This design was run with a modified .lib file in place of the original IHP SG13G2 PDK's. Gate delays, capacitances and power were changed (see the excerpt below), so these are not the results of the original IHP SG13G2. The PDK's .lef, .gds and wire RC files are unchanged.

$ cat config.mk
export PLATFORM = ihp-sg13g2
export DESIGN_NAME = switch_allocator
export DESIGN_NICKNAME = d
export VERILOG_FILES = /design/src/rtl/switch_allocator_pkg.sv /design/src/rtl/switch_allocator_rr_arbiter.sv /design/src/rtl/switch_allocator.sv
export SDC_FILE = /design/constraint.sdc
export NUM_CORES = 1
export LEC_CHECK = 0
export BUFFER_PORTS_ARGS = -buffer_cell sg13g2_buf_4
export CAP_MARGIN = 10
export CORE_UTILIZATION = 63
export CTS_CLUSTER_DIAMETER = 80
export CTS_CLUSTER_SIZE = 5
export DETAILED_ROUTE_END_ITERATION = 8
export LIB_FILES = /design/modified/sg13g2_stdcell_typ_1p20V_25C.lib
export PLACE_DENSITY = 0.88
export SLEW_MARGIN = 20
export SYNTH_ARGS = -nofsm -noshare
export SYNTH_HDL_FRONTEND = slang
export SYNTH_SLANG_ARGS = --single-unit
$ cat constraint.sdc
create_clock -name clk -period 3.6 [get_ports clk]
set_input_delay 0 -clock clk [delete_from_list [all_inputs] [get_ports clk]]
set_output_delay 0 -clock clk [all_outputs]
set_load 0.02 [all_outputs]
$ cat src/rtl/switch_allocator_pkg.sv
// Shared router constants: port count, buffer depth, flit width and port indices.
// Imported by the switch allocator and its per-output arbiter.
package switch_allocator_pkg;

    localparam int ROUTER_NUM_PORT   = 5;
    localparam int ROUTER_FIFO_DEPTH = 4;
    localparam int ROUTER_CREDIT_MAX = ROUTER_FIFO_DEPTH;
    localparam int ROUTER_FLIT_W     = 32;

    typedef enum logic [2:0] {
        LOCAL = 3'd0,
        NORTH = 3'd1,
        SOUTH = 3'd2,
        EAST  = 3'd3,
        WEST  = 3'd4
    } port_e;

    function automatic int ptr_width(input int n);
        return (n > 1) ? $clog2(n) : 1;
    endfunction

endpackage

$ cat src/rtl/switch_allocator_rr_arbiter.sv
// Stateless round-robin arbiter: grants the first eligible requester at or above
// rr_ptr, wrapping to index 0.
module sa_rr_arbiter
    import switch_allocator_pkg::*;
#(
    parameter int N     = ROUTER_NUM_PORT,
    parameter int PTR_W = ptr_width(N)
) (
    input  logic [N-1:0]     eligible,
    input  logic [PTR_W-1:0] rr_ptr,
    output logic [N-1:0]     grant
);

    logic found;

    always_comb begin
        grant = '0;
        found = 1'b0;
        // Upper segment first, then the wrapped-around lower segment.
        for (int i = 0; i < N; i++) begin
            if (!found && eligible[i] && (i >= int'(rr_ptr))) begin
                grant[i] = 1'b1;
                found    = 1'b1;
            end
        end
        for (int i = 0; i < N; i++) begin
            if (!found && eligible[i]) begin
                grant[i] = 1'b1;
                found    = 1'b1;
            end
        end
    end

endmodule

$ cat src/rtl/switch_allocator.sv
// Credit-based switch allocator: one round-robin arbiter per output, zero-latency
// grants, registered crossbar controls and sticky credit-overflow detection.
module switch_allocator
    import switch_allocator_pkg::*;
#(
    parameter  int NUM_PORT   = ROUTER_NUM_PORT,
    parameter  int CREDIT_MAX = ROUTER_CREDIT_MAX,
    localparam int CNT_W      = $clog2(CREDIT_MAX + 1),
    localparam int PTR_W      = ptr_width(NUM_PORT)
) (
    input  logic                         clk,
    input  logic                         rst_n,
    input  logic [NUM_PORT-1:0]          sa_request,
    input  logic [NUM_PORT*NUM_PORT-1:0] sa_port,
    input  logic [NUM_PORT-1:0]          credit_in,
    output logic [NUM_PORT-1:0]          sa_grant,
    output logic [NUM_PORT*NUM_PORT-1:0] st_ctrl,
    output logic [NUM_PORT-1:0]          st_valid,
    output logic [NUM_PORT-1:0]          out_credit_avail,
    output logic                         credit_err
);

    logic [CNT_W-1:0]    credit    [NUM_PORT];
    logic [PTR_W-1:0]    rr_ptr    [NUM_PORT];
    logic [PTR_W-1:0]    ptr_next  [NUM_PORT];
    logic [NUM_PORT-1:0] eligible  [NUM_PORT];
    logic [NUM_PORT-1:0] arb_grant [NUM_PORT];
    logic [NUM_PORT-1:0] req_valid;
    logic [NUM_PORT-1:0] out_grant;
    logic [NUM_PORT-1:0] overflow;

    // Malformed (zero or multi-hot) port selects silently drop out here.
    for (genvar gi = 0; gi < NUM_PORT; gi++) begin : g_req
        assign req_valid[gi] = rst_n & sa_request[gi]
                             & $onehot(sa_port[gi*NUM_PORT +: NUM_PORT]);
    end

    always_comb begin
        for (int o = 0; o < NUM_PORT; o++) begin
            eligible[o] = '0;
            for (int i = 0; i < NUM_PORT; i++) begin
                eligible[o][i] = req_valid[i] & sa_port[i*NUM_PORT + o]
                               & (credit[o] != '0);
            end
        end
    end

    for (genvar gi = 0; gi < NUM_PORT; gi++) begin : g_arb
        sa_rr_arbiter #(
            .N     (NUM_PORT),
            .PTR_W (PTR_W)
        ) u_arb (
            .eligible (eligible[gi]),
            .rr_ptr   (rr_ptr[gi]),
            .grant    (arb_grant[gi])
        );
        assign out_grant[gi]        = |arb_grant[gi];
        assign out_credit_avail[gi] = (credit[gi] != '0);
        assign overflow[gi]         = credit_in[gi] & ~out_grant[gi]
                                    & (credit[gi] == CNT_W'(CREDIT_MAX));
    end

    always_comb begin
        sa_grant = '0;
        for (int o = 0; o < NUM_PORT; o++) begin
            ptr_next[o] = rr_ptr[o];
            for (int i = 0; i < NUM_PORT; i++) begin
                sa_grant[i] = sa_grant[i] | arb_grant[o][i];
                if (arb_grant[o][i]) begin
                    ptr_next[o] = PTR_W'((i + 1) % NUM_PORT);
                end
            end
        end
    end

    always_ff @(posedge clk or negedge rst_n) begin
        if (!rst_n) begin
            for (int o = 0; o < NUM_PORT; o++) begin
                credit[o] <= CNT_W'(CREDIT_MAX);
                rr_ptr[o] <= '0;
            end
            st_ctrl    <= '0;
            st_valid   <= '0;
            credit_err <= 1'b0;
        end else begin
            for (int o = 0; o < NUM_PORT; o++) begin
                rr_ptr[o]                         <= ptr_next[o];
                st_ctrl[o*NUM_PORT +: NUM_PORT]   <= arb_grant[o];
                st_valid[o]                       <= out_grant[o];
                if (out_grant[o] && !credit_in[o]) begin
                    credit[o] <= credit[o] - 1'b1;
                end else if (!out_grant[o] && credit_in[o] && !overflow[o]) begin
                    credit[o] <= credit[o] + 1'b1;
                end
            end
            if (|overflow) begin
                credit_err <= 1'b1;
            end
        end
    end

endmodule

$ cat ihp-sg13g2_excerpts/config.mk
# Some lines of ihp-sg13g2/config.mk
# The design's config.mk overrides what is set with ?=.
export DONT_USE_CELLS += \
sg13g2_lgcp_1 \
sg13g2_sighold \
sg13g2_slgcp_1 \
sg13g2_dfrbp_2
export CORE_MARGIN ?= 17.5
export PLACE_DENSITY ?= 0.65
export MIN_ROUTING_LAYER    ?= Metal2
export MAX_ROUTING_LAYER    ?= Metal5
$ cat ihp-sg13g2_excerpts/tech.lef
# Some lines of ihp-sg13g2/lef/sg13g2_tech.lef
LAYER Metal2
  TYPE ROUTING ;
  DIRECTION VERTICAL ;
  PITCH 0.48 ;
  WIDTH 0.20 ;
END Metal2
LAYER Metal3
  TYPE ROUTING ;
  DIRECTION HORIZONTAL ;
  PITCH 0.42 ;
  WIDTH 0.20 ;
END Metal3
LAYER Metal4
  TYPE ROUTING ;
  DIRECTION VERTICAL ;
  PITCH 0.48 ;
  WIDTH 0.20 ;
END Metal4
LAYER Metal5
  TYPE ROUTING ;
  DIRECTION HORIZONTAL ;
  PITCH 0.42 ;
  WIDTH 0.20 ;
END Metal5
# Some lines of ihp-sg13g2/lef/sg13g2_stdcell.lef
SITE CoreSite
  CLASS CORE ;
  SIZE 0.48 BY 3.78 ;
END CoreSite
$ cat ihp-sg13g2_excerpts/setRC.tcl
# Some lines of ihp-sg13g2/setRC.tcl
# Resistance in kohm and capacitance in pF, per um of wire. Final timing uses extracted values instead.
set_layer_rc -layer Metal2 -resistance 2.53519E-03 -capacitance 1.69121E-04
set_layer_rc -layer Metal3 -resistance 1.54329E-03 -capacitance 1.82832E-04
set_layer_rc -layer Metal4 -resistance 6.31424E-04 -capacitance 1.66454E-04
set_layer_rc -layer Metal5 -resistance 6.84051E-04 -capacitance 8.57431E-05
set_wire_rc -signal -resistance 2.07259E-03 -capacitance 1.73072E-04
set_wire_rc -clock -resistance 2.48603E-03 -capacitance 1.44812E-04
$ cat ihp-sg13g2_excerpts/modified/cells.lib
/* modified .lib: these are not the original PDK's values */
/* An excerpt, not the whole library; the values are the modified ones that the flow read. Cells:
   for some kinds of gate, the type with the most total area after synthesis of the first run. Some
   cells of the worst setup path after synthesis of the first run are included. Some of that path's
   arcs have their delay table, with only the index points near the path's slews and loads. Where
   several tables fit an arc's edges, the slowest sets its delay; tables that set no delay on this
   path are left out. The other tables are samples, cut to their first index points. Everything else
   is left out. */
/* /design/modified/sg13g2_stdcell_typ_1p20V_25C.lib (modified) */
library (sg13g2_stdcell_typ_1p20V_25C) {
  delay_model : table_lookup;
  capacitive_load_unit (1,pf);
  leakage_power_unit : "1pW";
  time_unit : "1ns";
  voltage_unit : "1V";
  nom_voltage : 1.2;
  power_lut_template (POWER_7x7ds1) {
    variable_1 : input_transition_time;
    variable_2 : total_output_net_capacitance;
  }
  lu_table_template (TIMING_DELAY_7x7ds1) {
    variable_1 : input_net_transition;
    variable_2 : total_output_net_capacitance;
  }
  power_lut_template (passive_POWER_7x1ds1) {
    variable_1 : input_transition_time;
  }
  cell (sg13g2_a21oi_1) {
    area : 9.072;
    cell_leakage_power : 81.2787;
    pin (Y) {
      direction : "output";
      function : "!((A1*A2)+B1)";
      timing () {
        related_pin : "A1";
        timing_sense : negative_unate;
        timing_type : combinational;
        cell_rise (TIMING_DELAY_7x7ds1) {
          index_1 ("0.0186, 0.0966, 0.174");
          index_2 ("0.001, 0.0234, 0.039");
          values ( \
            "0.0647361, 0.24661, 0.370856", \
            "0.100254, 0.291404, 0.416234", \
            "0.119697, 0.329064, 0.455483" \
          );
        }
      }
    }
    pin (A1) {
      direction : "input";
      capacitance : 0.00286322;
      rise_capacitance : 0.00283662;
      fall_capacitance : 0.00288982;
    }
    pin (A2) {
      direction : "input";
      capacitance : 0.00289702;
      rise_capacitance : 0.00294103;
      fall_capacitance : 0.002853;
    }
    pin (B1) {
      direction : "input";
      capacitance : 0.00273438;
      rise_capacitance : 0.00280136;
      fall_capacitance : 0.0026674;
    }
  }
  cell (sg13g2_and2_1) {
    area : 9.072;
    cell_leakage_power : 110.088;
    pin (X) {
      direction : "output";
      function : "(A*B)";
      timing () {
        related_pin : "B";
        timing_sense : positive_unate;
        timing_type : combinational;
        cell_rise (TIMING_DELAY_7x7ds1) {
          index_1 ("0.0966, 0.174");
          index_2 ("0.001, 0.0234, 0.039");
          values ( \
            "0.109925, 0.185127, 0.232265", \
            "0.132689, 0.209185, 0.256384" \
          );
        }
      }
    }
    pin (A) {
      direction : "input";
      capacitance : 0.00180522;
      rise_capacitance : 0.0018065;
      fall_capacitance : 0.00180393;
    }
    pin (B) {
      direction : "input";
      capacitance : 0.00180065;
      rise_capacitance : 0.00183854;
      fall_capacitance : 0.00176275;
    }
  }
  cell (sg13g2_buf_1) {
    area : 7.2576;
    cell_leakage_power : 62.8807;
    pin (X) {
      direction : "output";
      function : "A";
      timing () {
        related_pin : "A";
        timing_sense : positive_unate;
        timing_type : combinational;
        cell_fall (TIMING_DELAY_7x7ds1) {
          index_1 ("0.0186, 0.0966");
          index_2 ("0.001, 0.0234, 0.039");
          values ( \
            "0.0590221, 0.120838, 0.159907", \
            "0.0957391, 0.159192, 0.198335" \
          );
        }
      }
      internal_power () {
        related_pin : "A";
        rise_power (POWER_7x7ds1) {
          index_1 ("0.0186, 0.0966");
          index_2 ("0.001, 0.0234, 0.039");
          values ( \
            "0.00754303, 0.00808423, 0.00807033", \
            "0.00718483, 0.00762843, 0.0077298" \
          );
        }
      }
    }
    pin (A) {
      direction : "input";
      capacitance : 0.00194652;
      rise_capacitance : 0.00197175;
      fall_capacitance : 0.00192128;
    }
  }
  cell (sg13g2_dfrbpq_1) {
    area : 48.9888;
    cell_leakage_power : 418.623;
    pin (Q) {
      direction : "output";
      function : "IQ";
      timing () {
        related_pin : "CLK";
        timing_sense : non_unate;
        timing_type : rising_edge;
        cell_rise (TIMING_DELAY_7x7ds1) {
          index_1 ("0.0186, 0.0966");
          index_2 ("0.001, 0.0234");
          values ( \
            "0.156312, 0.221556", \
            "0.193883, 0.259702" \
          );
        }
      }
    }
    pin (CLK) {
      direction : "input";
      capacitance : 0.0026035;
      rise_capacitance : 0.00279119;
      fall_capacitance : 0.00238453;
      internal_power () {
        rise_power (passive_POWER_7x1ds1) {
          index_1 ("0.0186, 0.0966");
          values ( \
            "0.0132562, 0.0127926" \
          );
        }
      }
    }
    pin (D) {
      direction : "input";
      capacitance : 0.00133444;
      rise_capacitance : 0.00132496;
      fall_capacitance : 0.00134394;
    }
    pin (RESET_B) {
      direction : "input";
      capacitance : 0.00478146;
      rise_capacitance : 0.00479079;
      fall_capacitance : 0.00477368;
    }
    ff (IQ,IQN) {
      clear : "RESET_B'";
      clocked_on : "CLK";
      next_state : "D";
    }
  }
  cell (sg13g2_inv_1) {
    area : 5.4432;
    cell_leakage_power : 39.062;
    pin (Y) {
      direction : "output";
      function : "!(A)";
      timing () {
        related_pin : "A";
        timing_sense : negative_unate;
        timing_type : combinational;
        cell_rise (TIMING_DELAY_7x7ds1) {
          index_1 ("0.0186, 0.0966");
          index_2 ("0.0234, 0.039");
          values ( \
            "0.0891417, 0.134544", \
            "0.133748, 0.180959" \
          );
        }
      }
    }
    pin (A) {
      direction : "input";
      capacitance : 0.00220794;
      rise_capacitance : 0.00224778;
      fall_capacitance : 0.0021681;
    }
  }
  cell (sg13g2_mux2_1) {
    area : 18.144;
    cell_leakage_power : 169.974;
    pin (X) {
      direction : "output";
      function : "(!S*A0)+(S*A1)";
      timing () {
        related_pin : "S";
        timing_sense : negative_unate;
        timing_type : combinational;
        when : "(A0 * !A1)";
        cell_rise (TIMING_DELAY_7x7ds1) {
          index_1 ("0.0186, 0.0966, 0.174");
          index_2 ("0.001, 0.0234");
          values ( \
            "0.17681, 0.28275", \
            "0.22776, 0.33386", \
            "0.259447, 0.365506" \
          );
        }
      }
    }
    pin (A0) {
      direction : "input";
      capacitance : 0.00258591;
      rise_capacitance : 0.0026254;
      fall_capacitance : 0.00254641;
    }
    pin (A1) {
      direction : "input";
      capacitance : 0.00268269;
      rise_capacitance : 0.00272202;
      fall_capacitance : 0.00264336;
    }
    pin (S) {
      direction : "input";
      capacitance : 0.00469679;
      rise_capacitance : 0.00473983;
      fall_capacitance : 0.00465375;
    }
  }
  cell (sg13g2_nand2_1) {
    area : 7.2576;
    cell_leakage_power : 90.9951;
    pin (Y) {
      direction : "output";
      function : "!(A*B)";
      internal_power () {
        related_pin : "B";
        rise_power (POWER_7x7ds1) {
          index_1 ("0.0186, 0.0966, 0.174");
          index_2 ("0.001, 0.0234, 0.039");
          values ( \
            "0.00230178, 0.00247588, 0.00244675", \
            "0.00212177, 0.00231524, 0.00232138", \
            "0.00225905, 0.00224248, 0.00228626" \
          );
        }
      }
    }
    pin (A) {
      direction : "input";
      capacitance : 0.0023376;
      rise_capacitance : 0.00237139;
      fall_capacitance : 0.00230382;
    }
    pin (B) {
      direction : "input";
      capacitance : 0.00241228;
      rise_capacitance : 0.00250778;
      fall_capacitance : 0.00231676;
    }
  }
  cell (sg13g2_nand4_1) {
    area : 10.8864;
    pin (Y) {
      direction : "output";
      function : "!(A*B*C*D)";
      timing () {
        related_pin : "C";
        timing_sense : negative_unate;
        timing_type : combinational;
        cell_fall (TIMING_DELAY_7x7ds1) {
          index_1 ("0.0966, 0.174, 0.3294");
          index_2 ("0.001, 0.0234, 0.039");
          values ( \
            "0.175083, 0.47946, 0.684743", \
            "0.205014, 0.522994, 0.729436", \
            "0.249226, 0.601185, 0.814219" \
          );
        }
      }
    }
    pin (A) {
      direction : "input";
      capacitance : 0.00232553;
      rise_capacitance : 0.002351;
      fall_capacitance : 0.00230006;
    }
    pin (B) {
      direction : "input";
      capacitance : 0.00243838;
      rise_capacitance : 0.00251665;
      fall_capacitance : 0.00236009;
    }
    pin (C) {
      direction : "input";
      capacitance : 0.00245355;
      rise_capacitance : 0.00254212;
      fall_capacitance : 0.00236497;
    }
    pin (D) {
      direction : "input";
      capacitance : 0.00242947;
      rise_capacitance : 0.00252823;
      fall_capacitance : 0.00233071;
    }
  }
  cell (sg13g2_nor2_1) {
    area : 7.2576;
    cell_leakage_power : 55.5587;
    pin (Y) {
      direction : "output";
      function : "!(A+B)";
      timing () {
        related_pin : "A";
        timing_sense : negative_unate;
        timing_type : combinational;
        cell_fall (TIMING_DELAY_7x7ds1) {
          index_1 ("0.0186, 0.0966");
          index_2 ("0.001, 0.0234, 0.039");
          values ( \
            "0.0261529, 0.0797259, 0.115707", \
            "0.0534942, 0.128177, 0.166841" \
          );
        }
      }
    }
    pin (A) {
      direction : "input";
      capacitance : 0.00258458;
      rise_capacitance : 0.00256035;
      fall_capacitance : 0.0026088;
    }
    pin (B) {
      direction : "input";
      capacitance : 0.0024812;
      rise_capacitance : 0.00254385;
      fall_capacitance : 0.00241854;
    }
  }
  cell (sg13g2_o21ai_1) {
    area : 9.072;
    cell_leakage_power : 126.64;
    pin (Y) {
      direction : "output";
      function : "!((A1+A2)*B1)";
      timing () {
        related_pin : "A1";
        timing_sense : negative_unate;
        timing_type : combinational;
        cell_rise (TIMING_DELAY_7x7ds1) {
          index_1 ("0.0186, 0.0966, 0.174");
          index_2 ("0.001, 0.0234");
          values ( \
            "0.0695152, 0.232572", \
            "0.0991622, 0.266273", \
            "0.118439, 0.295116" \
          );
        }
      }
    }
    pin (A1) {
      direction : "input";
      capacitance : 0.00249495;
      rise_capacitance : 0.00256349;
      fall_capacitance : 0.0024264;
    }
    pin (A2) {
      direction : "input";
      capacitance : 0.00247204;
      rise_capacitance : 0.00261038;
      fall_capacitance : 0.00233371;
    }
    pin (B1) {
      direction : "input";
      capacitance : 0.00237513;
      rise_capacitance : 0.00244172;
      fall_capacitance : 0.00230853;
    }
  }
  cell (sg13g2_or2_1) {
    area : 9.072;
    cell_leakage_power : 108.001;
    pin (X) {
      direction : "output";
      function : "(A+B)";
    }
    pin (A) {
      direction : "input";
      capacitance : 0.00214781;
      rise_capacitance : 0.00213959;
      fall_capacitance : 0.00215603;
    }
    pin (B) {
      direction : "input";
      capacitance : 0.00199849;
      rise_capacitance : 0.0020436;
      fall_capacitance : 0.00195338;
    }
  }
  cell (sg13g2_or3_1) {
    area : 12.7008;
    pin (X) {
      direction : "output";
      function : "(A+B+C)";
      timing () {
        related_pin : "B";
        timing_sense : positive_unate;
        timing_type : combinational;
        cell_fall (TIMING_DELAY_7x7ds1) {
          index_1 ("0.0186, 0.0966, 0.174");
          index_2 ("0.001, 0.0234, 0.039");
          values ( \
            "0.217782, 0.34526, 0.409586", \
            "0.265662, 0.393596, 0.458616", \
            "0.301187, 0.43181, 0.497258" \
          );
        }
      }
    }
    pin (A) {
      direction : "input";
      capacitance : 0.00225698;
      rise_capacitance : 0.00226618;
      fall_capacitance : 0.00224778;
    }
    pin (B) {
      direction : "input";
      capacitance : 0.00219904;
      rise_capacitance : 0.00223101;
      fall_capacitance : 0.00216707;
    }
    pin (C) {
      direction : "input";
      capacitance : 0.00209068;
      rise_capacitance : 0.00217447;
      fall_capacitance : 0.0020069;
    }
  }
  cell (sg13g2_xnor2_1) {
    area : 14.5152;
    cell_leakage_power : 171.395;
    pin (Y) {
      direction : "output";
      function : "!(A^B)";
      timing () {
        related_pin : "B";
        timing_sense : positive_unate;
        timing_type : combinational;
        when : "A";
        cell_rise (TIMING_DELAY_7x7ds1) {
          index_1 ("0.0186, 0.0966, 0.174");
          index_2 ("0.001, 0.0234");
          values ( \
            "0.0755598, 0.149735", \
            "0.111367, 0.187215", \
            "0.135064, 0.211903" \
          );
        }
      }
    }
    pin (A) {
      direction : "input";
      capacitance : 0.00522826;
      rise_capacitance : 0.00525913;
      fall_capacitance : 0.0051974;
    }
    pin (B) {
      direction : "input";
      capacitance : 0.00473213;
      rise_capacitance : 0.00475194;
      fall_capacitance : 0.00471232;
    }
  }
}
(results with the modified .lib)
# Yosys cells after proc, flatten, opt, wreduce, memory -nomap -nowiden
# Index checks and enable logic that the tools add are counted.
# word_totals
ff_bits,61
rom_bits,0
word_cells,464
output_inout_bits,41
latchBits,0
memories,0
mem_bits_rw,0
# op_classes
n_div,0
add_sub_neg,30
muxes,125
n_bitwise,95
shift,0
n_reduce_logical,166
n_mul,0
n_eq_ne,10
magnitude_cmp,25
# op_table
operator,count
$mux 3,35
$mux 1,90
$logic_and 1x1->1,85
$and 1x1->1,70
$logic_not 1->1,60
$ge 1x3->1 const A,10
$ge 2x3->1 const A,10
$reduce_or 5->1,6
$reduce_bool 5->1,5
$add 1x1->2,10
$or 1x1->1,20
$add 2x2->3,5
$add 3x1->3,5
$add 3x1->3 const B,5
$eq 3x1->1 const B,5
$eq 3x3->1 const B,5
$ge 3x3->1 const A,5
$reduce_bool 3->1,5
$sub 3x1->3 const B,5
$reduce_bool 2->1,5
$not 1->1,5

# Depth between registers and ports, before layout
# Gate-level depths: netlist of the first run.
# logic_depth
ltp_word,48
ltp_mapped,14
depth_no_buf,10

# Modules after synthesis
# A second synthesis of the first run with hierarchy kept.
# unflattened
cells_unflattened,470
hier_area_um2,6987.0
# by_module_without_submodules
mod,cells_per_inst,n_inst,area_per_inst_um2,seq_area_each_um2
switch_allocator,305,1,5453.9,2988.3
sa_rr_arbiter,33,5,306.6,0.0

# Worst setup path before layout of the first run
# OpenSTA, ideal clock, no wires.
# synth_timing
path_type,reg-to-reg
from,reg credit[12] in the netlist's numbering
to,reg credit[13] in the netlist's numbering
t_arrival_ns,2.132
setup_time_ns,0.127
required_time_ns,3.473
stages_incl_launch_ff,14
setup_slack_ns,1.341
n_path_buf,3
path_cell_list,dfrbpq_1 -> buf_2 -> nor2_1 -> and2_1 -> buf_1 -> inv_1 -> and2_1 -> nand4_1 -> nand4_1 -> nand4_1 -> or3_1 -> buf_4 -> mux2_1 -> xnor2_1
# synth_via
elab_chain_len,42
# synth_rtl
element,line,source
from (decl),switch_allocator.sv:23,logic [CNT_W-1:0] credit [NUM_PORT];
"from (signal, indexed assignment)",switch_allocator.sv:79,credit[o] <= CNT_W'(CREDIT_MAX);
"from (signal, indexed assignment)",switch_allocator.sv:91,credit[o] <= credit[o] - 1'b1;
"from (signal, indexed assignment)",switch_allocator.sv:93,credit[o] <= credit[o] + 1'b1;
$reduce_bool 3->1 (*),--,
net out_credit_avail[0],switch_allocator.sv:19,"output logic [NUM_PORT-1:0] out_credit_avail,"
$and 1x1->1,switch_allocator.sv:43,& (credit[o] != '0);
$logic_and 1x1->1,switch_allocator_rr_arbiter.sv:21,if (!found && eligible[i] && (i >= int'(rr_ptr))) begin
$mux 1,switch_allocator_rr_arbiter.sv:21,
$logic_not 1->1,switch_allocator_rr_arbiter.sv:21,
$logic_and 1x1->1 (2 in series),switch_allocator_rr_arbiter.sv:21,
$mux 1,switch_allocator_rr_arbiter.sv:21,
(+27 left out),--,
$reduce_or 5->1 (*),switch_allocator.sv:57,assign out_grant[gi] = |arb_grant[gi];
net out_grant[0],switch_allocator.sv:29,logic [NUM_PORT-1:0] out_grant;
$not 1->1,switch_allocator.sv:59,assign overflow[gi] = credit_in[gi] & ~out_grant[gi]
$and 1x1->1,switch_allocator.sv:59,
$and 1x1->1,switch_allocator.sv:60,& (credit[gi] == CNT_W'(CREDIT_MAX));
$logic_not 1->1,switch_allocator.sv:92,end else if (!out_grant[o] && credit_in[o] && !overflow[o]) begin
$logic_and 1x1->1,switch_allocator.sv:92,
$reduce_bool 2->1 (no source line),--,
# The timed path passes the listed nets; every way through them passes the cells marked *. The select of a mux whose other input is x is not followed.
# A chain may end at the register's enable or synchronous reset.

# Use of the excerpt's cells after synthesis of the first run
# synth_cells_by_type
lib_cell,count,area_um2
dfrbpq_1,61,2988.3
nand2_1,46,333.8
buf_1,44,319.3
nor2_1,43,312.1
mux2_1,16,290.3
o21ai_1,32,290.3
a21oi_1,27,244.9
and2_1,24,217.7
or2_1,24,217.7
inv_1,34,185.1
nand4_1,13,141.5
xnor2_1,9,130.6
or3_1,7,88.9
types not in the excerpt (20),192,2189.4
all cells,572,7950.1

# Cell delays on the worst setup path before layout of the first run
# OpenSTA, ideal clock, no wires.
# synth_launch
path_type,reg-to-reg
launch_clock_arrival_ns,0.0000
# synth_arcs
lib_cell,pins,edge_in_out,input_slew_ns,load_pF,arc_delay_ns
dfrbpq_1,CLK->Q,rise->rise,0.0000,0.0023,0.1511
buf_2,A->X,rise->rise,0.0221,0.0145,0.0879
nor2_1,A->Y,rise->fall,0.0463,0.0120,0.0660
and2_1,B->X,fall->fall,0.0540,0.0019,0.0865
buf_1,A->X,fall->fall,0.0206,0.0097,0.0840
inv_1,A->Y,fall->rise,0.0446,0.0287,0.1197
and2_1,B->X,rise->rise,0.1310,0.0044,0.1314
nand4_1,D->Y,rise->fall,0.0370,0.0102,0.2712
nand4_1,C->Y,fall->rise,0.2549,0.0025,0.1722
nand4_1,C->Y,rise->fall,0.1269,0.0046,0.2367
or3_1,B->X,fall->fall,0.1677,0.0030,0.3102
buf_4,A->X,fall->fall,0.0618,0.0244,0.1115
mux2_1,S->X,fall->rise,0.0389,0.0048,0.2078
xnor2_1,B->Y,rise->rise,0.0609,0.0013,0.0960
# synth_path_end
t_arrival_ns,2.1322
required_time_ns,3.4730
setup_slack_ns,1.3409

(results with the modified .lib)
==> flow_metrics.env, run 1 <==
export IMPL_top_layer="Metal5"
export IMPL_max_cap_viol_count=0
export IMPL_numCtsBuffers=17
export IMPL_synth_top_cell_by_area="dfrbpq_1"
export IMPL_fin_util=0.760
export IMPL_power_leakage_nw=189
export IMPL_finClkSkew_ns=0.00593
export IMPL_yosysWarnings=1
export IMPL_p_sw_frac=0.223
export IMPL_internal_power_mw=2.12
export IMPL_drv_fanout=1
export IMPL_pre_cts_slack_ns=0.701
export IMPL_tap_cells=0
export IMPL_drc_errors=0
export IMPL_io_buffers=77
export IMPL_wirelength_um=17900
export IMPL_synth_seq_cells=61
export IMPL_antenna_cells=0
export IMPL_grt_pass1_vias=4199
export IMPL_outcome="finished, violations left"
export IMPL_postSynthAreaPerCell_um2=13.9
export IMPL_antenna_found_initial=0
export IMPL_grt_usage=0.112
export IMPL_clk_latency_ns=0.35
export IMPL_finalPower_mw=2.74
export IMPL_grt_overflow=0
export IMPL_p_comb_frac=0.221
export IMPL_finalSetupTns_ns=0
export IMPL_arrival_ns=3.17
export IMPL_metal4_length_um=1690
export IMPL_ios=78
export IMPL_hold_viol=0
export IMPL_vias_per_cell=7.03
export IMPL_synthToLayoutAreaGrowth_pct=17.2
export IMPL_cellPowerDensity_mw_per_mm2=294
export IMPL_period_minus_slack_ns=3.17
export IMPL_syn_nets=609
export IMPL_drive_above_1_share=0.163
export IMPL_relSlewSlack=0.775
export IMPL_clock_root_buffer="buf_4"
export IMPL_rsz0062_at_grt="no"
export IMPL_routedWlPerCell_um=27.9
export IMPL_tightest_slew_ns=0.564
export IMPL_first_iter_violations=488
export IMPL_seq_area_mm2=0.00299
export IMPL_fin_nets=676
export IMPL_p_clk_frac=0.235
export IMPL_multi_input_area_mm2=0.00435
export IMPL_seqPwrFrac=0.544
export IMPL_post_dp_cell_area_mm2=0.00875
export IMPL_ctsResizeCount=0
export IMPL_synth_cell_types=33
export IMPL_cts_tree="done"
export IMPL_r2r_setup_slack_ns=0.80
export IMPL_grt_first_pass_wirelength_um=27600
export IMPL_detailed_place_hpwl_um=14000
export IMPL_row_count=29
export IMPL_crit_path_end_kind="output pin"
export IMPL_fin_ws_ns=0.434
export IMPL_grt_start_max_net_pins=17
export IMPL_slew_violations=0
export IMPL_wl_metal2_um=8290
export IMPL_globalplace_congestion=0.605
export IMPL_syn_instance_count=572
export IMPL_htreeDepth=4
export IMPL_seq_area_frac_synth=0.376
export IMPL_metal3RoutedLength_um=7850
export IMPL_fill_cells=540
export IMPL_finalSetupViolations=0
export IMPL_netSwitchingPower_mw=0.611
export IMPL_clk_path_buf_depth=2
export IMPL_stdcell_area_mm2=0.00932
export IMPL_dr_pass1_iters=5
export IMPL_hp_class="input pin to register"
export IMPL_synth_top_cell_area_share=0.376
export IMPL_path_class="input pin to output pin"
export IMPL_via_count=4501
export IMPL_final_antenna_net_count=0
export IMPL_start_util=0.649
export IMPL_vdd_ir_drop_worst_mv=5.19
export IMPL_clkTransAtPathRegs_ns=0.03
export IMPL_period_share=0.879
export IMPL_fmax_mhz=316
export IMPL_synth_area_top_cells="dfrbpq_1, nand2_1, buf_1"
export IMPL_dieArea_mm2=0.0217
export IMPL_coreArea_mm2=0.0123
export IMPL_netlist_area_mm2=0.00795
export IMPL_crit_path_start_kind="input pin"
export IMPL_ys_flop_type="dfrbpq_1"
export IMPL_violations="max-fanout violations"
export IMPL_crit_required_ns=3.60
export IMPL_cp_max_fo=8
export IMPL_die_w_um=147
export IMPL_die_h_um=147
export IMPL_clock_sinks=61
[metrics by stage]
stage,hold slack (ns),instances
CTS,0.0458,640
floorplan,0.0970,572
global placement,0.201,611
finish,0.0654,640
global route,0.0562,640
detailed placement,0.202,611
[power by group through the flow]
stage | registers, mW | clock network (mW) | logic (mW)
6_report | 1.49 | 0.642 | 0.604
5_1_grt | 1.50 | 0.682 | 0.665
4_1_cts | 1.48 | 0.652 | 0.596
3_5_place_dp | 1.49 | 0 | 0.583
3_3_place_gp | 1.49 | 0 | 0.562
2_1_floorplan | 1.43 | 0 | 0.476
[critical path, cell delays in order]
cell and delay [ns]:
dlygate4sd3_1 0.40, buf_4 0.10, buf_1 0.15, buf_1 0.18
and2_1 0.14, o21ai_1 0.09, a21oi_2 0.17, a221oi_1 0.49
nand3_1 0.38, nor3_1 0.22, nand3_1 0.20, nand2_1 0.25
or4_1 0.27, buf_4 0.13
[cells by family (layout without fill, tap and decap cells)]
logic type / after synthesis / in the layout / synth area share
simple gates: 289 / 289 / 0.345
compound gates: 103 / 103 / 0.137
buf+inv: 87 / 155 / 0.0769
flops: 61 / 61 / 0.376
xor+xnor: 16 / 16 / 0.0292
mux: 16 / 16 / 0.0365
[timing repair]
item | CTS | global route
endpoints found under the hold margin | 9 | 0
hold buffers | 9 | 0
setup buffers | 0 | 0
[cell usage after synthesis, types with 16 or more instances]
cell,n
nand2b_1,21
a21oi_1,27
mux2_1,16
nor4_1,16
nand3_1,21
o21ai_1,32
nor2_1,43
a21o_1,16
nand2_1,46
or2_1,24
buf_1,44
nor3_1,23
and2_1,24
a22oi_1,16
inv_1,34
dfrbpq_1,61
[per-layer routing]
layer | track usage | vias up
Metal2 | 0.284 | 2063
Metal4 | 0.0121 | 6
Metal5 | 0 | -
Metal1 | - | 2163
Metal3 | 0.169 | 269
[placed cells by master (no fill, tap or decap), drive strengths merged]
cell type | Yosys | final
nand3 | 21 | 21
a21o | 16 | 16
nor2 | 43 | 43
dfrbpq | 61 | 61
a22oi | 16 | 16
mux2 | 16 | 16
nor2b | 7 | 7
nand3b | 12 | 12
o21ai | 32 | 32
a221oi | 11 | 11
buf | 53 | 112
nand4 | 13 | 13
nor3 | 24 | 24
nor4 | 18 | 18
or3 | 7 | 7
nand2b | 21 | 21
xor2 | 7 | 7
nand2 | 49 | 49
and3 | 11 | 11
or4 | 6 | 6
a21oi | 28 | 28
xnor2 | 9 | 9
or2 | 24 | 24
and4 | 9 | 9
dlygate4sd3 | 0 | 9
and2 | 24 | 24
inv | 34 | 34
[state kept, by name, indices dropped and copies added, names as in the netlist]
register / count
credit_err: 1
st_valid: 5
rr_ptr: 15
st_ctrl: 25
credit: 15
[final timing paths]
path                                     endpoint              startpoint  depth (start not counted)
max reg2reg                credit_err$_DFFE_PN0P_   credit[0]$_DFFE_PN0P_                          8
min                         st_ctrl[23]$_DFF_PN0_             sa_port[19]                          4
max                                   sa_grant[4]                   rst_n                         14
max in group asynchronous   st_ctrl[20]$_DFF_PN0_                   rst_n                          6
min in group asynchronous   credit[3]$_DFFE_PN0P_                   rst_n                          2
min reg2reg                credit[13]$_DFFE_PN0P_  credit[13]$_DFFE_PN0P_                          1
[cell type report]
| cell class | instances | area share |
|---|---|---|
| repair buffers | 101 | 0.147 |
| clock buffers | 20 | 0.0450 |
| multi-input cells | 424 | 0.467 |
| flip-flops and latches | 61 | 0.321 |
| inverters | 34 | 0.0199 |
(Power assumes the default switching activity.)
==> inputs of run 2 (changes only) <==
--- a/config.mk
+++ b/config.mk
@@ -7,12 +7,12 @@
 export LEC_CHECK = 0
 export BUFFER_PORTS_ARGS = -buffer_cell sg13g2_buf_4
 export CAP_MARGIN = 10
-export CORE_UTILIZATION = 63
+export CORE_UTILIZATION = 58
 export CTS_CLUSTER_DIAMETER = 80
 export CTS_CLUSTER_SIZE = 5
 export DETAILED_ROUTE_END_ITERATION = 8
 export LIB_FILES = /design/modified/sg13g2_stdcell_typ_1p20V_25C.lib
-export PLACE_DENSITY = 0.88
+export PLACE_DENSITY = 0.82
 export SLEW_MARGIN = 20
 export SYNTH_ARGS = -nofsm -noshare
 export SYNTH_HDL_FRONTEND = slang
==> constraint.sdc (replaced) <==
create_clock -name clk -period 2.95 [get_ports clk]
set_input_delay 0 -clock clk [delete_from_list [all_inputs] [get_ports clk]]
set_output_delay 0 -clock clk [all_outputs]
set_load 0.02 [all_outputs]
(results with the modified .lib)
==> run 2 against run 1 <==
  * The run still ends with max-fanout violations unresolved
  * Design area rose by 0.80%
  * Combinational power rose by 22%
  * Power rose by 22%
  * Die area rose by 6.5%
  * Register-to-register slack got worse by 0.50 ns
  * Cell count rose by 1.6%
  * Sequential power rose by 21%
  * Sequential share of layout area fell by 0.25 points
  * Critical path type is now input pin to register
  * Critical endpoint is now credit_err$_DFFE_PN0P_
  * Largest cell class unchanged
  * Largest power group unchanged
==> flow_metrics.env, run 2 (synthesis results as in run 1) <==
export IMPL_path_class="input pin to register"
export IMPL_clk_path_buf_depth=2
export IMPL_dr_pass1_iters=5
export IMPL_power_leakage_nw=236
export IMPL_coreArea_mm2=0.0132
export IMPL_drive_above_1_share=0.165
export IMPL_arrival_ns=2.94
export IMPL_finalSetupViolations=0
export IMPL_grt_start_max_net_pins=17
export IMPL_critPathBufInv=2
export IMPL_slowest_delay_ns=0.50
export IMPL_drv_fanout=1
export IMPL_tightest_slew_ns=0.556
export IMPL_path_delay_family="simple AND/OR/NAND/NOR gates"
export IMPL_netSwitchingPower_mw=0.737
export IMPL_tap_cells=0
export IMPL_wirelength_um=17800
export IMPL_path_cells="dlygate4sd3_1 -> buf_4 -> or3_1 -> or4_1 -> o21ai_1 -> a22oi_1 -> nand3_1 -> nand4_1 -> or3_1 -> or2_1 -> nand4_1"
export IMPL_post_dp_cell_area_mm2=0.00882
export IMPL_grt_usage=0.104
export IMPL_clkTransAtPathRegs_ns=0.03
export IMPL_dieArea_mm2=0.0231
export IMPL_wl_metal2_um=8450
export IMPL_numCtsBuffers=17
export IMPL_fin_nets=686
export IMPL_start_util=0.601
export IMPL_p_sw_frac=0.221
export IMPL_crit_path_end_kind="register"
export IMPL_first_iter_violations=348
export IMPL_crit_required_ns=3.17
export IMPL_largest_register_ffs=25
export IMPL_outcome="finished, violations left"
export IMPL_row_count=30
export IMPL_grt_overflow=0
export IMPL_final_common_cell="buf_4"
export IMPL_metal4_length_um=1190
export IMPL_period_minus_slack_ns=2.72
export IMPL_vias_per_cell=6.88
export IMPL_grt_pass1_vias=4230
export IMPL_rsz0062_at_grt="no"
export IMPL_detailed_place_hpwl_um=14400
export IMPL_period_share=0.921
export IMPL_via_count=4470
export IMPL_final_antenna_net_count=0
export IMPL_placed_cells=620
export IMPL_fin_ws_ns=0.234
export IMPL_crit_path_start_kind="input pin"
export IMPL_fill_cells=616
export IMPL_cts_tree="done"
export IMPL_stdcell_area_mm2=0.00939
export IMPL_htreeDepth=4
export IMPL_p_comb_frac=0.222
export IMPL_internal_power_mw=2.59
export IMPL_seqPwrFrac=0.544
export IMPL_metal3RoutedLength_um=8080
export IMPL_antenna_cells=0
export IMPL_globalplace_congestion=0.568
export IMPL_cp_max_fo=7
export IMPL_max_cap_viol_count=0
export IMPL_clk_latency_ns=0.36
export IMPL_stdcell_count=650
export IMPL_pre_cts_slack_ns=0.299
export IMPL_ios=78
export IMPL_finalSetupTns_ns=0
export IMPL_final_cell_mix="buf_4, dfrbpq_1, nor2_1, nand2_1, inv_1"
export IMPL_clock_root_buffer="buf_4"
export IMPL_fmax_mhz=368
export IMPL_reg_top3="st_ctrl x25, credit x15, rr_ptr x15"
export IMPL_regMostFlops="st_ctrl"
export IMPL_die_h_um=152
export IMPL_routedWlPerCell_um=27.4
export IMPL_cellPowerDensity_mw_per_mm2=355
export IMPL_grt_first_pass_wirelength_um=27500
export IMPL_antenna_found_initial=0
export IMPL_die_w_um=152
export IMPL_drc_errors=0
export IMPL_slowest_stage="or3_1"
export IMPL_vdd_ir_drop_worst_mv=6.20
export IMPL_synthToLayoutAreaGrowth_pct=18.1
export IMPL_hold_viol=0
export IMPL_clock_sinks=61
export IMPL_slew_violations=0
export IMPL_p_clk_frac=0.234
export IMPL_relSlewSlack=0.778
export IMPL_violations="max-fanout violations"
export IMPL_hp_class="input pin to register"
export IMPL_finClkSkew_ns=0.00558
export IMPL_io_buffers=77
==> run 2: what timing repair did <==
action                                  in CTS  in global routing
endpoints found under the setup margin       0                  2
setup buffers                                0                  2
hold endpoints to repair                     8                  0
gates resized for setup                      0                  3
hold buffers                                 8                  0
==> run 2: path summary, 6_finish.rpt <==
path	startpoint	end	slack [ns]	cells after the start
max	sa_port[17]	credit_err$_DFFE_PN0P_	0.23	11
min	sa_port[19]	st_ctrl[13]$_DFF_PN0_	0.03	3
max reg2reg	credit[12]$_DFFE_PN0P_	credit_err$_DFFE_PN0P_	0.30	10
min reg2reg	credit[13]$_DFFE_PN0P_	credit[13]$_DFFE_PN0P_	0.31	1
max in group asynchronous	rst_n	st_ctrl[24]$_DFF_PN0_	1.35	7
min in group asynchronous	rst_n	credit[4]$_DFFE_PN0P_	0.26	2
==> run 2: routing by layer <==
| layer | vias to the layer above | part of all wire | global-route usage |
|---|---|---|---|
| Metal1 | 2181 | - | - |
| Metal2 | 2037 | 0.48 | 0.254 |
| Metal3 | 248 | 0.45 | 0.166 |
| Metal4 | 4 | 0.067 | 0.00491 |
| Metal5 | - | 0.0035 | 0.00121 |
==> run 2: tightest hold or removal path: cells and delay by family <==
| kind | cells | cell delay, ns |
|---|---|---|
| simple gates | 2 | 0.26 |
| buf+inv | 1 | 0.09 |
==> run 2: area by class of cell <==
type | count | area, um2 | share of cell area
clock buffers | 20 | 419 | 0.0446
inverters | 34 | 185 | 0.0197
multi-input cells | 424 | 4360 | 0.464
repair buffers | 111 | 1440 | 0.153
flip-flops and latches | 61 | 2990 | 0.318
==> run 2: power by group through the flow <==
stage | Combinational (mW) | Sequential [mW] | Clock (mW)
after floorplan | 0.580 | 1.74 | 0
after global placement | 0.688 | 1.81 | 0
after detailed placement | 0.719 | 1.82 | 0
after CTS | 0.728 | 1.81 | 0.796
after global routing | 0.813 | 1.83 | 0.833
final | 0.739 | 1.81 | 0.781
==> run 2: metrics by stage <==
| stage | hold slack [ns] | util | total power [mW] |
|---|---|---|---|
| 3_3_place_gp | 0.210 | 0.667 | 2.50 |
| 2_1_floorplan | 0.0970 | - | 2.32 |
| 5_1_grt | 0.0196 | 0.710 | 3.48 |
| 3_5_place_dp | 0.213 | 0.667 | 2.54 |
| 6_report | 0.0265 | 0.710 | 3.33 |
| 4_1_cts | 0.00212 | 0.708 | 3.33 |
==> inputs of run 3 (changes only) <==
--- a/config.mk
+++ b/config.mk
@@ -13,7 +13,6 @@
 export DETAILED_ROUTE_END_ITERATION = 8
 export LIB_FILES = /design/modified/sg13g2_stdcell_typ_1p20V_25C.lib
 export PLACE_DENSITY = 0.82
-export SLEW_MARGIN = 20
 export SYNTH_ARGS = -nofsm -noshare
 export SYNTH_HDL_FRONTEND = slang
 export SYNTH_SLANG_ARGS = --single-unit
==> constraint.sdc (replaced) <==
create_clock -name clk -period 3 [get_ports clk]
set_input_delay 0 -clock clk [delete_from_list [all_inputs] [get_ports clk]]
set_output_delay 0 -clock clk [all_outputs]
set_load 0.02 [all_outputs]
(results with the modified .lib)
==> run 3 against run 2 <==
  * The flow still finishes with violations (max-fanout violations)
  * Power is 1.9% lower
  * Cell count down 0.77%
  * Wire length decreased by 2.1%
  * Critical path type is now input pin to output pin
==> flow_metrics.env, run 3 (synthesis results as in run 1) <==
export IMPL_clk_path_buf_depth=2
export IMPL_htreeDepth=4
export IMPL_crit_required_ns=3.00
export IMPL_die_h_um=152
export IMPL_finalSetupViolations=0
export IMPL_fin_nets=681
export IMPL_rsz0062_at_grt="no"
export IMPL_final_antenna_net_count=0
export IMPL_path_class="input pin to output pin"
export IMPL_synthToLayoutAreaGrowth_pct=17.5
export IMPL_clkTransAtPathRegs_ns=0.03
export IMPL_outcome="finished, violations left"
export IMPL_finalSetupTns_ns=0
export IMPL_clock_sinks=61
export IMPL_hold_viol=0
export IMPL_path_cells="dlygate4sd3_1 -> buf_4 -> or2_1 -> or4_1 -> nand3b_1 -> and4_1 -> nand3_1 -> nand2_1 -> nand2_1 -> nand2_2 -> or4_1 -> buf_4"
export IMPL_grt_start_max_net_pins=17
export IMPL_fmax_mhz=364
export IMPL_dr_pass1_iters=4
export IMPL_die_w_um=152
export IMPL_wirelength_um=17400
export IMPL_crit_path_end_kind="output pin"
export IMPL_antenna_found_initial=0
export IMPL_globalplace_congestion=0.572
export IMPL_post_dp_cell_area_mm2=0.00879
export IMPL_via_count=4312
export IMPL_power_leakage_nw=233
export IMPL_tap_cells=0
export IMPL_final_common_cell="buf_4"
export IMPL_drive_above_1_share=0.166
export IMPL_numCtsBuffers=17
export IMPL_tightest_slew_ns=0.438
export IMPL_vdd_ir_drop_worst_mv=5.58
export IMPL_violations="max-fanout violations"
export IMPL_r2r_setup_slack_ns=0.35
export IMPL_final_cell_mix="buf_4, dfrbpq_1, nand2_1"
export IMPL_reg_top3="st_ctrl x25, credit x15, rr_ptr x15"
export IMPL_row_count=30
export IMPL_io_buffers=77
export IMPL_path_delay_family="simple AND/OR/NAND/NOR gates"
export IMPL_detailed_place_hpwl_um=14200
export IMPL_slew_violations=0
export IMPL_clock_root_buffer="buf_4"
export IMPL_coreArea_mm2=0.0132
export IMPL_cellPowerDensity_mw_per_mm2=350
export IMPL_hold_start="sa_port[19]"
export IMPL_antenna_cells=0
export IMPL_crit_path_start_kind="input pin"
export IMPL_grt_usage=0.102
export IMPL_grt_pass1_vias=4132
export IMPL_drv_fanout=1
export IMPL_stdcell_area_mm2=0.00934
export IMPL_hold_end="st_ctrl[13]$_DFF_PN0_"
export IMPL_slowest_stage="or4_1"
export IMPL_holdPathStages=3
export IMPL_grt_overflow=0
export IMPL_grt_first_pass_wirelength_um=26900
export IMPL_period_minus_slack_ns=2.75
export IMPL_use_metal3=0.163
export IMPL_clk_latency_ns=0.35
export IMPL_relSlewSlack=0.825
export IMPL_ios=78
export IMPL_worstReg2RegStart="credit[12]$_DFFE_PN0P_"
export IMPL_regMostFlops="st_ctrl"
export IMPL_first_iter_violations=435
export IMPL_finClkSkew_ns=0.00762
export IMPL_r2r_cells=10
export IMPL_max_cap_viol_count=0
export IMPL_cts_tree="done"
export IMPL_period_share=0.916
export IMPL_drc_errors=0
export IMPL_largest_register_ffs=25
export IMPL_grt_busiest_layer="Metal2"
export IMPL_dieArea_mm2=0.0231
export IMPL_critPathBufInv=3
export IMPL_arrival_ns=2.75
export IMPL_slowest_delay_ns=0.48
export IMPL_use_metal4=0.00628
export IMPL_r2r_end="credit_err$_DFFE_PN0P_"
export IMPL_cp_max_fo=6
export IMPL_start_util=0.601
export IMPL_hp_class="input pin to register"
export IMPL_use_metal2=0.249
export IMPL_vias_per_cell=6.69
export IMPL_routedWlPerCell_um=27.0
[run 3: report_power, final]
part / internal (mW) / switching (mW)
clock network: 0.554 / 0.206
logic: 0.354 / 0.370
registers: 1.64 / 0.141
total: 2.55 / 0.717
[run 3: cell type report]
cell class	instances	area (um2)
fillers	642	3890
clock buffers	20	419
multi-input cells	424	4360
flip-flops and latches	61	2990
inverters	34	185
repair buffers	106	1380
[run 3: worst max-delay path by stage]
| stage | start | end | slack, ns | cells after the start |
|---|---|---|---|---|
| after floorplan | credit[12]$_DFFE_PN0P_ | credit[13]$_DFFE_PN0P_ | 0.74 | 13 |
| after global placement | sa_port[20] | credit_err$_DFFE_PN0P_ | 0.46 | 10 |
| after detailed placement | rst_n | credit[10]$_DFFE_PN0P_ | 0.38 | 11 |
| after CTS | credit[7]$_DFFE_PN0P_ | sa_grant[4] | 0.06 | 10 |
| after global routing | credit[12]$_DFFE_PN0P_ | credit_err$_DFFE_PN0P_ | 0.03 | 10 |
| final | sa_port[17] | sa_grant[1] | 0.25 | 12 |
[run 3: metal layers]
metal	up-vias	part of all wire	wire, um
Metal5	-	0.0051	88
Metal4	4	0.057	999
Metal3	161	0.46	7940
Metal2	1969	0.48	8380
Metal1	2178	-	-
[run 3: what timing repair did]
item,CTS,global route
hold buffers,6,0
endpoints found under the hold margin,6,0
setup buffers,0,3
resized for setup,0,3
endpoints found under the setup margin,0,3
[run 3: worst register-to-register path, stage by stage (launching register included)]
cell	delay, ns
dfrbpq_1	0.22
nor2_1	0.13
and2_1	0.14
inv_1	0.09
and2_1	0.13
nand4_1	0.36
nand3_1	0.22
nand4_1	0.28
or3_1	0.50
or2_1	0.32
nand4_1	0.11
[run 3: through the flow]
step / setup slack [ns] / total power, mW / util / hold WS, ns / std cells
2_1_floorplan: 0.741 / 2.28 / - / 0.0970 / 572
3_3_place_gp: 0.463 / 2.46 / 0.664 / 0.235 / 616
3_5_place_dp: 0.379 / 2.49 / 0.664 / 0.240 / 616
4_1_cts: 0.0646 / 3.27 / 0.703 / 0.00694 / 642
5_1_grt: 0.0294 / 3.41 / 0.706 / 0.00965 / 645
6_report: 0.253 / 3.27 / 0.706 / 0.0148 / 645
